File: src/rtl/cdc_hs_rx.sv
// Receive side of a four-phase req/ack bundled-data crossing. Synchronizes the
// request into dst_clk, captures the word once per request and hands it downstream.
module cdc_hs_rx #(
   parameter int SYNC_STAGES = 2,
   parameter int DATA_W      = 8
) (
   input  logic              dst_clk,
   input  logic              reset,
   input  logic              async_req,
   input  logic [DATA_W-1:0] async_data,
   output logic              ack,
   output logic              out_valid,
   input  logic              out_ready,
   output logic [DATA_W-1:0] out_data,
   output logic              busy
);

   // Downstream valid/ready: a word moves on any edge where out_valid & out_ready;
   // once raised, out_valid and out_data hold unchanged until that edge.

   typedef enum logic [1:0] {
      ST_IDLE    = 2'd0,
      ST_DELIVER = 2'd1,
      ST_ACK     = 2'd2
   } state_e;

   logic [SYNC_STAGES-1:0] req_sync_q, req_sync_d;
   logic                   req_s;

   state_e            state_q, state_d;
   logic              ack_q, ack_d;
   logic              out_valid_q, out_valid_d;
   logic [DATA_W-1:0] out_data_q, out_data_d;
   logic              busy_q, busy_d;

   // Plain shift chain: nothing may sit between stages.
   always_comb begin
      req_sync_d = {req_sync_q[SYNC_STAGES-2:0], async_req};
   end

   assign req_s = req_sync_q[SYNC_STAGES-1];

   always_comb begin
      state_d     = state_q;
      ack_d       = ack_q;
      out_valid_d = out_valid_q;
      out_data_d  = out_data_q;
      unique case (state_q)
         ST_IDLE: begin
            ack_d       = 1'b0;
            out_valid_d = 1'b0;
            // async_data is stable while req_s is high, so it is safe to sample here.
            if (req_s) begin
               out_data_d  = async_data;
               out_valid_d = 1'b1;
               state_d     = ST_DELIVER;
            end
         end
         ST_DELIVER: begin
            if (out_ready) begin
               out_valid_d = 1'b0;
               ack_d       = 1'b1;
               state_d     = ST_ACK;
            end
         end
         ST_ACK: begin
            // An early req drop lands here with req_s low: ack pulses one cycle.
            if (!req_s) begin
               ack_d   = 1'b0;
               state_d = ST_IDLE;
            end
         end
         default: begin
            ack_d       = 1'b0;
            out_valid_d = 1'b0;
            state_d     = ST_IDLE;
         end
      endcase
      busy_d = (state_d != ST_IDLE);
   end

   always_ff @(posedge dst_clk) begin
      if (reset) begin
         req_sync_q  <= '0;
         state_q     <= ST_IDLE;
         ack_q       <= 1'b0;
         out_valid_q <= 1'b0;
         out_data_q  <= '0;
         busy_q      <= 1'b0;
      end else begin
         req_sync_q  <= req_sync_d;
         state_q     <= state_d;
         ack_q       <= ack_d;
         out_valid_q <= out_valid_d;
         out_data_q  <= out_data_d;
         busy_q      <= busy_d;
      end
   end

   assign ack       = ack_q;
   assign out_valid = out_valid_q;
   assign out_data  = out_data_q;
   assign busy      = busy_q;

   a_hold_while_stalled : assert property (@(posedge dst_clk) disable iff (reset)
      (out_valid_q && !out_ready) |=> (out_valid_q && $stable(out_data_q)));

   a_no_ack_with_valid : assert property (@(posedge dst_clk) disable iff (reset)
      !(ack_q && out_valid_q));

endmodule

File: config.mk
export PLATFORM = asap7
export DESIGN_NAME = cdc_hs_rx
export DESIGN_NICKNAME = d
export VERILOG_FILES = /design/src/rtl/cdc_hs_rx.sv
export SDC_FILE = /design/constraint.sdc
export NUM_CORES = 1
export LEC_CHECK = 0
export ABC_AREA = 1
export BUFFER_PORTS_ARGS = -buffer_cell BUFx2_ASAP7_75t_R
export CAP_MARGIN = 10
export CORE_MARGIN = 2
export CORE_UTILIZATION = 40
export CORNER = BC
export DETAILED_ROUTE_END_ITERATION = 8
export PLACE_DENSITY = 0.64
export SETUP_SLACK_MARGIN = 5.0
export SLEW_MARGIN = 15
export SYNTH_ARGS = -nofsm -noshare
export SYNTH_HDL_FRONTEND = slang
export SYNTH_SLANG_ARGS = --single-unit
File: constraint.sdc
# times in ps, capacitances in fF
create_clock -name dst_clk -period 140 [get_ports dst_clk]
set_clock_uncertainty 5 [all_clocks]
set_input_delay 14 -clock dst_clk [delete_from_list [all_inputs] [get_ports dst_clk]]
set_output_delay 14 -clock dst_clk [all_outputs]
set_load 2 [all_outputs]
# Yosys cells after proc, flatten, opt, wreduce, memory -nomap -nowiden
# Index checks and enable logic that the tools add are counted.
[totals]
word_cells = 26
out_inout_bits = 11
reg_bits = 15
[classes]
n_reduce_logical = 5
n_eq_ne = 4
bitwise = 1
muxes = 10
[op_table]
columns = ["cell", "count"]
rows = [
  ["$mux W2", 3],
  ["$pmux W2 S3", 1],
  ["$reduce_and A2 Y1", 3],
  ["$mux W1", 4],
  ["$ne A2 B2 Y1 const B", 2],
  ["$pmux W1 S3", 1],
  ["$eq A2 B1 Y1 const B", 1],
  ["$eq A2 B2 Y1 const B", 1],
  ["$logic_not A2 Y1", 1],
  ["$pmux W1 S2", 1],
  ["$reduce_bool A2 Y1", 1],
  ["$not A1 Y1", 1],
]

# Longest topological paths before layout
# Gate-level depths: netlist (run 1).
[logic_depth]
word_depth = 3
mapped_depth = 5

# Worst setup path before layout (run 1)
# Ideal clock, no wire load.
[synth_timing]
path_type = "flip-flop to flip-flop"
startpoint = "reg state_q[1]"
endpoint = "reg out_data_q[0] (netlist: out_data[0])"
path_stages_with_launch = 6
setup_slack_ps = 8.5
t_arrival_ps = 111.4
setup_ps = 15.1
t_required_ps = 119.9
synth_period_minus_slack_ps = 131.5
cell_sequence = "DFFHQNx1 -> NAND2x2 -> NOR2x2 -> INVx2 -> NAND2x1 -> AOI21x1"
[synth_via]
elab_chain_cells = 2
[synth_rtl]
columns = ["element", "line_no", "source"]
rows = [
  ["from (decl)", "30", "state_e state_q, state_d;"],
  ["from (signal assigned)", "92", "state_q <= state_d;"],
  ["$logic_not A2 Y1", "48", "unique case (state_q)"],
  ["$reduce_and A2 Y1 (no source line)", "-", ""],
  ["to (signal assigned)", "95", "out_data_q <= out_data_d;"],
  ["to (decl)", "33", "logic [DATA_W-1:0] out_data_q, out_data_d;"],
]
# Every way passes these cells.
# A chain may end at the register's enable or synchronous reset.

# Worst setup path after layout (run 1)
[layout_timing]
startpoint = "reg state_q[0]"
endpoint = "reg out_data_q[3] (netlist: out_data[3])"
# The elaborated chain is that of the path after synthesis.

==> results of run 1 <==
[what timing repair did]
item / in CTS / in global routing
setup buffers: 0 / 1
hold buffers: 10 / 0
endpoints found under the setup margin: 0 / 7
hold endpoints to repair: 9 / 0
[synth_stat cells (all sizes together)]
| library cell | n |
|---|---|
| NOR3 | 2 |
| NAND2 | 18 |
| BUF | 2 |
| OA21 | 3 |
| NOR2 | 8 |
| AND2 | 2 |
| INV | 17 |
| AOI21 | 8 |
| DFFHQN | 15 |
| OAI21 | 2 |
[final timing paths]
check	from	end	slack (ps)
max reg2reg	state_q[0]	out_data[3]	11
min reg2reg	req_sync_q[0]	req_sync_q[1]	28
max	state_q[0]	out_data[3]	11
min	reset	out_data[2]	0.4
[kinds of logic after synthesis]
kind of cell | after synthesis | synth area share [%]
buf+inv | 19 | 10.7
compound gates | 13 | 15.0
simple gates | 30 | 29.9
flops | 15 | 44.4
[registers in the layout (all words and copies together) (netlist names)]
| register | count |
|---|---|
| state_q | 2 |
| ack | 1 |
| req_sync_q | 2 |
| busy | 1 |
| out_valid | 1 |
| out_data | 8 |
[metal layers]
layer | global-route usage [%] | part of all wire (%) | vias up | wire (um)
M3 | 5.10 | 43 | 37 | 71
M7 | 0 | 0 | - | 0
M5 | 1.20 | 7.2 | 0 | 12
M1 | - | - | 302 | -
M4 | 2.69 | 14 | 15 | 23
M2 | 5.33 | 36 | 322 | 59
M6 | 0 | 0 | 0 | 0
[power by group through the flow]
stage	Sequential, uW	Combinational, uW	Clock (uW)
after floorplan	176	29.1	0
after global placement	176	42.8	0
final	170	49.1	130
after global routing	170	51.8	137
after detailed placement	176	42.9	0
after CTS	170	49.1	132
[per-stage QoR]
| stage | power [uW] | worst slack (ps) | util (%) |
|---|---|---|---|
| floorplan | 205 | 8.52 | - |
| global placement | 219 | 9.27 | 55.9 |
| detailed placement | 219 | 8.49 | 55.9 |
| CTS | 351 | 6.83 | 61.2 |
| global route | 359 | 5.11 | 61.6 |
| finish | 348 | 10.7 | 61.6 |
[area by class of cell]
cell class              count  share of cell area (%)
repair buffers             36                    20.0
flip-flops and latches     15                    31.8
multi-input cells          43                    32.2
well taps                  34                    7.22
inverters                  17                    5.52
clock buffers               4                    3.29
[critical path, delay by kind of cell, from the launching register on]
family                 cells  cell delay, ps
and+or+nand+nor            3              36
DFF                        1              48
buffers and inverters      1              19
AOI/OAI and AO/OA          1               9
==> impl_metrics.yaml, run 1 <==
placement:
  gpl.final_weighted_congestion: 0.495
  dp.cells: 134
  dpl.hpwl_um: 136
  io_buffer_count: 22
  placed_area_um2: 12.5
run:
  max-cap-violations: 0
cts:
  longest_clk_path_bufs: 2
  postCtsResizedCells: 0
  cts_root_buf: "BUFx2_ASAP7_75t_R"
  sink_count: 15
  cts-htree-levels: 1
  clkTransAtPathRegs_ps: 21
  latest_clock_arrival_within_the_worst_skew_pair_ps: 32
  tritoncts: "built"
  cts_inserted_buffers: 3
power:
  ir_drop_uv: 11300
  share_comb_of_total_power_pct: 14.1
  power_frac_seq_pct: 48.7
  p_per_cell_area_nw_per_um2: 25400
  leakagePower_uw: 0.00837
  clock_power_share_pct: 37.2
  power_switching_share_pct: 23.2
  internal_dissipation_uw: 268
  p_switching_uw: 80.8
worst_hold_path:
  worst_hold_path_type: "in2reg"
  whs_path_depth: 3
floorplanning:
  area_of_the_core_um2: 22.3
  die_footprint_um2: 80.3
  io-pin-count: 23
  initial_core_util_pct: 44.1
  die_h_um: 8.96
  dieWidth_um: 8.96
  placement_rows: 17
cells_and_area:
  multi_input_comb_area_um2: 4.42
  layout-area-overhead-vs-synth_pct: 39.6
  fill_cells: 124
  finish.instance_area_um2: 13.7
  drive_gt1_share_pct: 42.6
  final_common_cell: "BUFx2_ASAP7_75t_R"
  mostFrequentLayoutCells: "BUFx2_ASAP7_75t_R, NAND2x1_ASAP7_75t_R, INVx1_ASAP7_75t_R, DFFHQNx1_ASAP7_75t_R, AOI21x1_ASAP7_75t_R"
  post_layout_nonfiller_instances: 149
  num_antenna_cells: 0
  net_count_reported_at_finish: 128
  layout.area.seq_um2: 4.37
timing:
  finalSetupViolations: 0
  final_min_period_over_clock_period_pct: 92.4
  timing.slew.headroom_pct: 87.5
  worst_pin_slew_ps: 40.0
  hold_slack_ps: 0.377
  max_freq_ghz: 7.73
  rsz0062_at_grt: "no"
  finalMaxSlewViolations: 0
  final_hold_viol_count: 0
  setup-tns-final_ps: 0
  final_period_minus_worst_setup_slack_ps: 129
global_route:
  grt-ovfl-total: 0
  first_global_vias: 665
  grt_start_max_net_pins: 12
  first_pass_grt_wire_length_um: 287
  global_route.usage.total_pct: 2.88
critical_path:
  worst-path-max-fanout: 8
  worst_path_largest_cell_delay_ps: 48
  timing.critical_path.from_type: "flip-flop"
  crit_arrival_ps: 146
  critPathKind: "reg2reg"
  crit_required_ps: 157
  ff2ff_path_depth: 5
  critical-path-slowest-cell: "DFFHQNx1_ASAP7_75t_R"
  worstSetupEndpointType: "flip-flop"
  crit_path_cells: "NAND2x2 > NOR2x2 > INVx2 > NAND2x1 > AOI21x1"
synthesis:
  syn_area_per_cell_um2: 0.128
  synthTopCellsByArea: "DFFHQNx1_ASAP7_75t_R, NAND2x1_ASAP7_75t_R, AOI21x1_ASAP7_75t_R, INVx1_ASAP7_75t_R, NOR2x1_ASAP7_75t_R"
  syn-num-nets: 89
  synth_cell_type_count: 13
  yosysTopAreaCell: "DFFHQNx1_ASAP7_75t_R"
  synth_top_area_share_pct: 44.4
  warning_count_from_the_yosys_run: 1
  yosysSeqAreaShare_pct: 44.4
  postSynthCellCount: 77
  ys_ff_latch: 15
  syn-cell-area_um2: 9.84
routing:
  drt_pass1_iterations: 2
  routed_wl_um: 166
  detailedRoute.firstIterationViolations: 6
  ant_nets: 0
  routed_via_density: 4.54
  routed_wire_length_per_instance_um: 1.11
  drc_errors: 0
  route.vias.total: 676
status:
  status: "finished, final reports clean"
(Power assumes the default switching activity.)
==> run 2: changes to the inputs <==
- ABC_AREA: 1 -> not set
- clock period: 140 -> 120 ps (I/O delays scaled with it)
==> run 2 against run 1 <==
Cell area increased by 0.32%. Synthesized cell count decreased by 1.3%. Critical path type unchanged. Largest cell class is now flip-flops and latches. Largest power group unchanged. Sequential power increased by 18%.
==> impl_metrics.yaml, run 2 <==
status:
  status: "finished, final reports clean"
power:
  p_per_cell_area_nw_per_um2: 26700
  power_switching_share_pct: 25.0
  internal_dissipation_uw: 276
  ir_drop_uv: 8750
  clock_power_share_pct: 28.5
  share_comb_of_total_power_pct: 16.9
  power_frac_seq_pct: 54.6
  p_switching_uw: 92.1
  leakagePower_uw: 0.00954
cells_and_area:
  net_count_reported_at_finish: 127
  layout-area-overhead-vs-synth_pct: 38.8
  mostFrequentLayoutCells: "BUFx2_ASAP7_75t_R, BUFx3_ASAP7_75t_R, DFFHQNx1_ASAP7_75t_R, INVx1_ASAP7_75t_R, NOR2x1_ASAP7_75t_R"
  finish.utilization_pct: 61.1
  final_common_cell: "BUFx2_ASAP7_75t_R"
  num_antenna_cells: 0
  finish.instance_area_um2: 13.8
  largest_register_ff_count: 8
  drive_gt1_share_pct: 53.5
  post_layout_nonfiller_instances: 148
synthesis:
  syn_area_per_cell_um2: 0.131
  syn-num-nets: 88
  synth-async-reset-ratio_pct: 0
  postSynthCellCount: 76
  yosysTopAreaCell: "DFFHQNx1_ASAP7_75t_R"
  warning_count_from_the_yosys_run: 1
  synthTopCellsByArea: "DFFHQNx1_ASAP7_75t_R, AND5x1_ASAP7_75t_R, NOR2x1_ASAP7_75t_R, INVx1_ASAP7_75t_R, BUFx12f_ASAP7_75t_R"
  synth_top_cells_by_count: "DFFHQNx1_ASAP7_75t_R, INVx1_ASAP7_75t_R, NOR2x1_ASAP7_75t_R"
  syn-cell-area_um2: 9.93
  synth_cell_type_count: 17
  yosysSeqAreaShare_pct: 44.1
  synth_top_area_share_pct: 44.1
  ys_ff_latch: 15
  synth_ff_type: "DFFHQNx1_ASAP7_75t_R"
floorplanning:
  io-pin-count: 23
  die_footprint_um2: 80.7
  die_h_um: 8.98
  initial_core_util_pct: 44.0
  dieWidth_um: 8.98
  placement_rows: 17
  area_of_the_core_um2: 22.6
critical_path:
  worst_setup_path_startpoint: "state_q[1]"
  worst-path-max-fanout: 3
  startpoint_of_the_lowest_slack_register_to_register_path: "state_q[1]"
  ff2ff_path_depth: 4
  timing.critical_path.from_type: "flip-flop"
  crit_required_ps: 141
  critical_path.reg2reg.endpoint: "ack"
  worstSetupEndpointType: "flip-flop"
  crit_arrival_ps: 141
  critPathKind: "reg2reg"
  regToRegSetupSlack_ps: 0.9
routing:
  routed_wl_um: 195
  routed_wire_length_per_instance_um: 1.32
  routed_via_density: 5.15
  drt_pass1_iterations: 2
  drc_errors: 0
  ant_nets: 0
  detailedRoute.firstIterationViolations: 18
  route.vias.total: 762
timing:
  max_freq_ghz: 8.40
  final_min_period_over_clock_period_pct: 99.2
  timing.slew.headroom_pct: 91.7
  final_period_minus_worst_setup_slack_ps: 119
  hold_slack_ps: 0.931
  rsz0062_at_grt: "yes"
  worst_pin_slew_ps: 26.7
  final_hold_viol_count: 0
  finalSetupViolations: 0
  finalMaxSlewViolations: 0
  post-route-worst-setup-slack_ps: 0.945
global_route:
  grt_start_max_net_pins: 14
  first_pass_grt_wire_length_um: 302
  grt-ovfl-total: 0
  first_global_vias: 714
  global_route.usage.total_pct: 2.99
cts:
  sink_count: 15
  cts-htree-levels: 1
  clkTransAtPathRegs_ps: 20
  longest_clk_path_bufs: 2
  cts_inserted_buffers: 3
  tritoncts: "built"
  latest_clock_arrival_within_the_worst_skew_pair_ps: 31
  cts_root_buf: "BUFx2_ASAP7_75t_R"
run:
  max-cap-violations: 0
worst_hold_path:
  timing.hold.worst_endpoint: "out_data[5]"
  worst_hold_startpoint: "async_data[5]"
  whs_path_depth: 3
  worst_hold_path_type: "in2reg"
placement:
  io_buffer_count: 22
  dp.cells: 133
  dp_worst_setup_slack_ps: -8.52
  placed_area_um2: 12.4
  gpl.final_weighted_congestion: 0.486
  dpl.hpwl_um: 146
-- run 2: changes by cell type in the layout (fill, tap and decap cells not counted), sizes merged, moves of 3 or more --
cell and delta:
AND5 +8, AO21 +8, AOI21 -8, BUF +3
NAND2 -17, OA211 +3
-- run 2: timing repair --
| item | CTS | global route |
|---|---|---|
| endpoints found under the setup margin | 13 | 22 |
| pin swaps | 6 | 5 |
| setup buffers | 1 | 6 |
| hold buffers | 3 | 0 |
| resized for setup | 3 | 8 |
| cloned | 1 | 0 |
| hold endpoints to repair | 4 | 0 |
-- run 2: cells by family (layout without fill, tap and decap cells) --
logic type / Yosys count / in the layout / synth area share (%)
AO/OA/AOI/OAI: 16 / 16 / 16.4
flip-flops: 15 / 15 / 44.1
AND/OR/NAND/NOR: 24 / 24 / 23.8
buffers and inverters: 21 / 59 / 15.7
-- run 2: routing by layer --
layer	track usage, %	vias to the layer above	wire, um
M5	2.04	0	19
M4	2.22	17	27
M2	5.87	368	74
M6	0	0	0
M7	0	-	0
M3	4.80	45	74
M1	-	332	-
-- run 2: power groups by stage --
stage	Clock, uW	Sequential [uW]	Combinational, uW
2_1_floorplan	0	209	39.0
3_3_place_gp	0	208	53.3
3_5_place_dp	0	208	53.6
4_1_cts	106	201	57.0
5_1_grt	113	201	65.0
6_report	105	201	62.2
-- run 2: how the worst max path moves through the flow --
stage / to / slack (ps) / cells past startpoint
6_report: ack / 0.9 / 4
5_1_grt: ack / -2 / 4
4_1_cts: ack / 1 / 4
3_5_place_dp: out_data[4] / -9 / 3
3_3_place_gp: out_data[3] / -7 / 3
2_1_floorplan: out_data[1] / -10 / 4
-- run 2: final cells by class --
class	count	area, um2
fillers	139	8.78
flip-flops and latches	15	4.37
multi-input cells	40	4.01
repair buffers	39	3.28
well taps	34	0.991
inverters	16	0.831
clock buffers	4	0.292
-- run 2: worst max-delay path, stage by stage (launching register included) --
cell	delay, ps
DFFHQNx1_ASAP7_75t_R	46
INVx1_ASAP7_75t_R	13
BUFx3_ASAP7_75t_R	15
AND4x1_ASAP7_75t_R	20
OA21x2_ASAP7_75t_R	16
-- run 2: per-stage QoR --
stage          TNS [ps]  total power [uW]
2_1_floorplan     -88.5               248
3_3_place_gp      -66.8               262
3_5_place_dp      -75.3               262
4_1_cts               0               365
5_1_grt           -6.31               379
6_report              0               368
==> run 3: changes to the inputs <==
- clock period: 120 -> 130 ps (I/O delays scaled with it)
==> run 3 against run 2 <==
Core utilization decreased by 3.9 points. Setup slack improved by 8.7 ps. Combinational power decreased by 19%. First-iteration DRC count increased by 5.6%. Clock-buffer cell count unchanged. Critical endpoint is now out_valid. Highest routed layer unchanged.
==> impl_metrics.yaml, run 3 (synthesis gave the netlist of run 2 again) <==
timing:
  hold_slack_ps: 2.58
  final_min_period_over_clock_period_pct: 92.6
  worst_pin_slew_ps: 26.5
  final_period_minus_worst_setup_slack_ps: 120
  max_freq_ghz: 8.31
  final_hold_viol_count: 0
  finalSetupViolations: 0
  rsz0062_at_grt: "no"
  finalMaxSlewViolations: 0
  timing.slew.headroom_pct: 91.7
floorplanning:
  area_of_the_core_um2: 22.6
  dieWidth_um: 8.98
  die_h_um: 8.98
  io-pin-count: 23
  initial_core_util_pct: 44.0
  die_footprint_um2: 80.7
  placement_rows: 17
routing:
  routed_wl_um: 183
  drc_errors: 0
  routed_via_density: 5.02
  ant_nets: 0
  detailedRoute.firstIterationViolations: 19
  routed_wire_length_per_instance_um: 1.31
  drt_pass1_iterations: 4
  route.vias.total: 703
critical_path:
  crit_arrival_ps: 140
  timing.critical_path.from_type: "flip-flop"
  worst-path-max-fanout: 15
  crit_required_ps: 150
  worstSetupEndpointType: "flip-flop"
  critPathKind: "reg2reg"
cts:
  clkTransAtPathRegs_ps: 19
  cts_root_buf: "BUFx2_ASAP7_75t_R"
  sink_count: 15
  post-cts-setup-buffer-count: 0
  longest_clk_path_bufs: 2
  cts-htree-levels: 1
  latest_clock_arrival_within_the_worst_skew_pair_ps: 31
  tritoncts: "built"
  cts_inserted_buffers: 3
power:
  leakagePower_uw: 0.00801
  ir_drop_uv: 8540
  p_per_cell_area_nw_per_um2: 25700
global_route:
  global_route.usage.total_pct: 3.04
  first_global_vias: 703
  grt_start_max_net_pins: 16
  grt-ovfl-total: 0
  first_pass_grt_wire_length_um: 306
cells_and_area:
  drive_gt1_share_pct: 49.1
  largest_register_ff_count: 8
  post_layout_nonfiller_instances: 140
  mostFrequentLayoutCells: "BUFx2_ASAP7_75t_R, DFFHQNx1_ASAP7_75t_R, INVx1_ASAP7_75t_R, NOR2x1_ASAP7_75t_R, AND5x1_ASAP7_75t_R"
  layout-area-overhead-vs-synth_pct: 29.8
  net_count_reported_at_finish: 119
  num_antenna_cells: 0
  final_common_cell: "BUFx2_ASAP7_75t_R"
placement:
  dp.cells: 133
  dpl.hpwl_um: 147
  gpl.final_weighted_congestion: 0.493
  io_buffer_count: 22
worst_hold_path:
  worst_hold_path_type: "in2reg"
status:
  status: "finished, final reports clean"
run:
  max-cap-violations: 0
run 3: changes by cell type in the layout (fill, tap and decap cells not counted):
cell / previous run / this run
INVx1_ASAP7_75t_R: 13 / 14
BUFx2_ASAP7_75t_R: 21 / 29
INVx2_ASAP7_75t_R: 2 / 1
BUFx3_ASAP7_75t_R: 20 / 5
BUFx6f_ASAP7_75t_R: 2 / 1
run 3: area by class of cell:
class                           instances  area, um2
Multi-Input combinational cell         40       4.01
Inverter                               16      0.816
Fill cell                             140       9.67
Tap cell                               34      0.991
Clock buffer                            4      0.292
Sequential cell                        15       4.37
Timing Repair Buffer                   31       2.41
run 3: stage by stage:
stage	instance area, um2	util [%]	total power [uW]	worst slack, ps	TNS [ps]
2_1_floorplan	9.94	-	229	-0.271	-1.08
3_3_place_gp	12.3	54.8	241	2.64	0
3_5_place_dp	12.3	54.8	241	1.52	0
4_1_cts	12.9	57.1	333	9.95	0
5_1_grt	12.9	57.1	342	7.13	0
6_report	12.9	57.1	331	9.68	0
run 3: repair_timing:
item	4_1_cts	5_1_grt
hold buffers	3	0
setup endpoints to repair	1	0
resized for setup	2	0
endpoints found under the hold margin	3	0
run 3: worst paths after layout:
check	startpoint	endpoint	slack, ps	cells past startpoint
worst max-delay path	state_q[1]	out_valid	10	4
worst min-delay path	async_data[5]	out_data[5]	3	3
worst max register to register	state_q[1]	out_valid	10	4
worst min register to register	req_sync_q[0]	req_sync_q[1]	28	1
run 3: report_power, final:
group / internal, uW / leakage, uW / switching, uW
logic: 26.2 / 0.00538 / 24.0
registers: 182 / 0.00246 / 3.83
clock network: 41.0 / 0.000174 / 54.4
total: 249 / 0.00801 / 82.3
run 3: layer usage:
| layer | part of all wire (%) | global-route usage [%] | wire length [um] |
|---|---|---|---|
| M2 | 42 | 6.50 | 76 |
| M3 | 38 | 4.53 | 69 |
| M4 | 11 | 2.17 | 20 |
| M5 | 8.7 | 1.99 | 16 |
| M6 | 0 | 0 | 0 |
| M7 | 0 | 0 | 0 |
run 3: worst max-delay path: stages, from the launching register on:
cell	delay (ps)
DFFHQNx1_ASAP7_75t_R	42
BUFx6f_ASAP7_75t_R	20
NAND2x1_ASAP7_75t_R	10
OA211x2_ASAP7_75t_R	20
OA21x2_ASAP7_75t_R	16
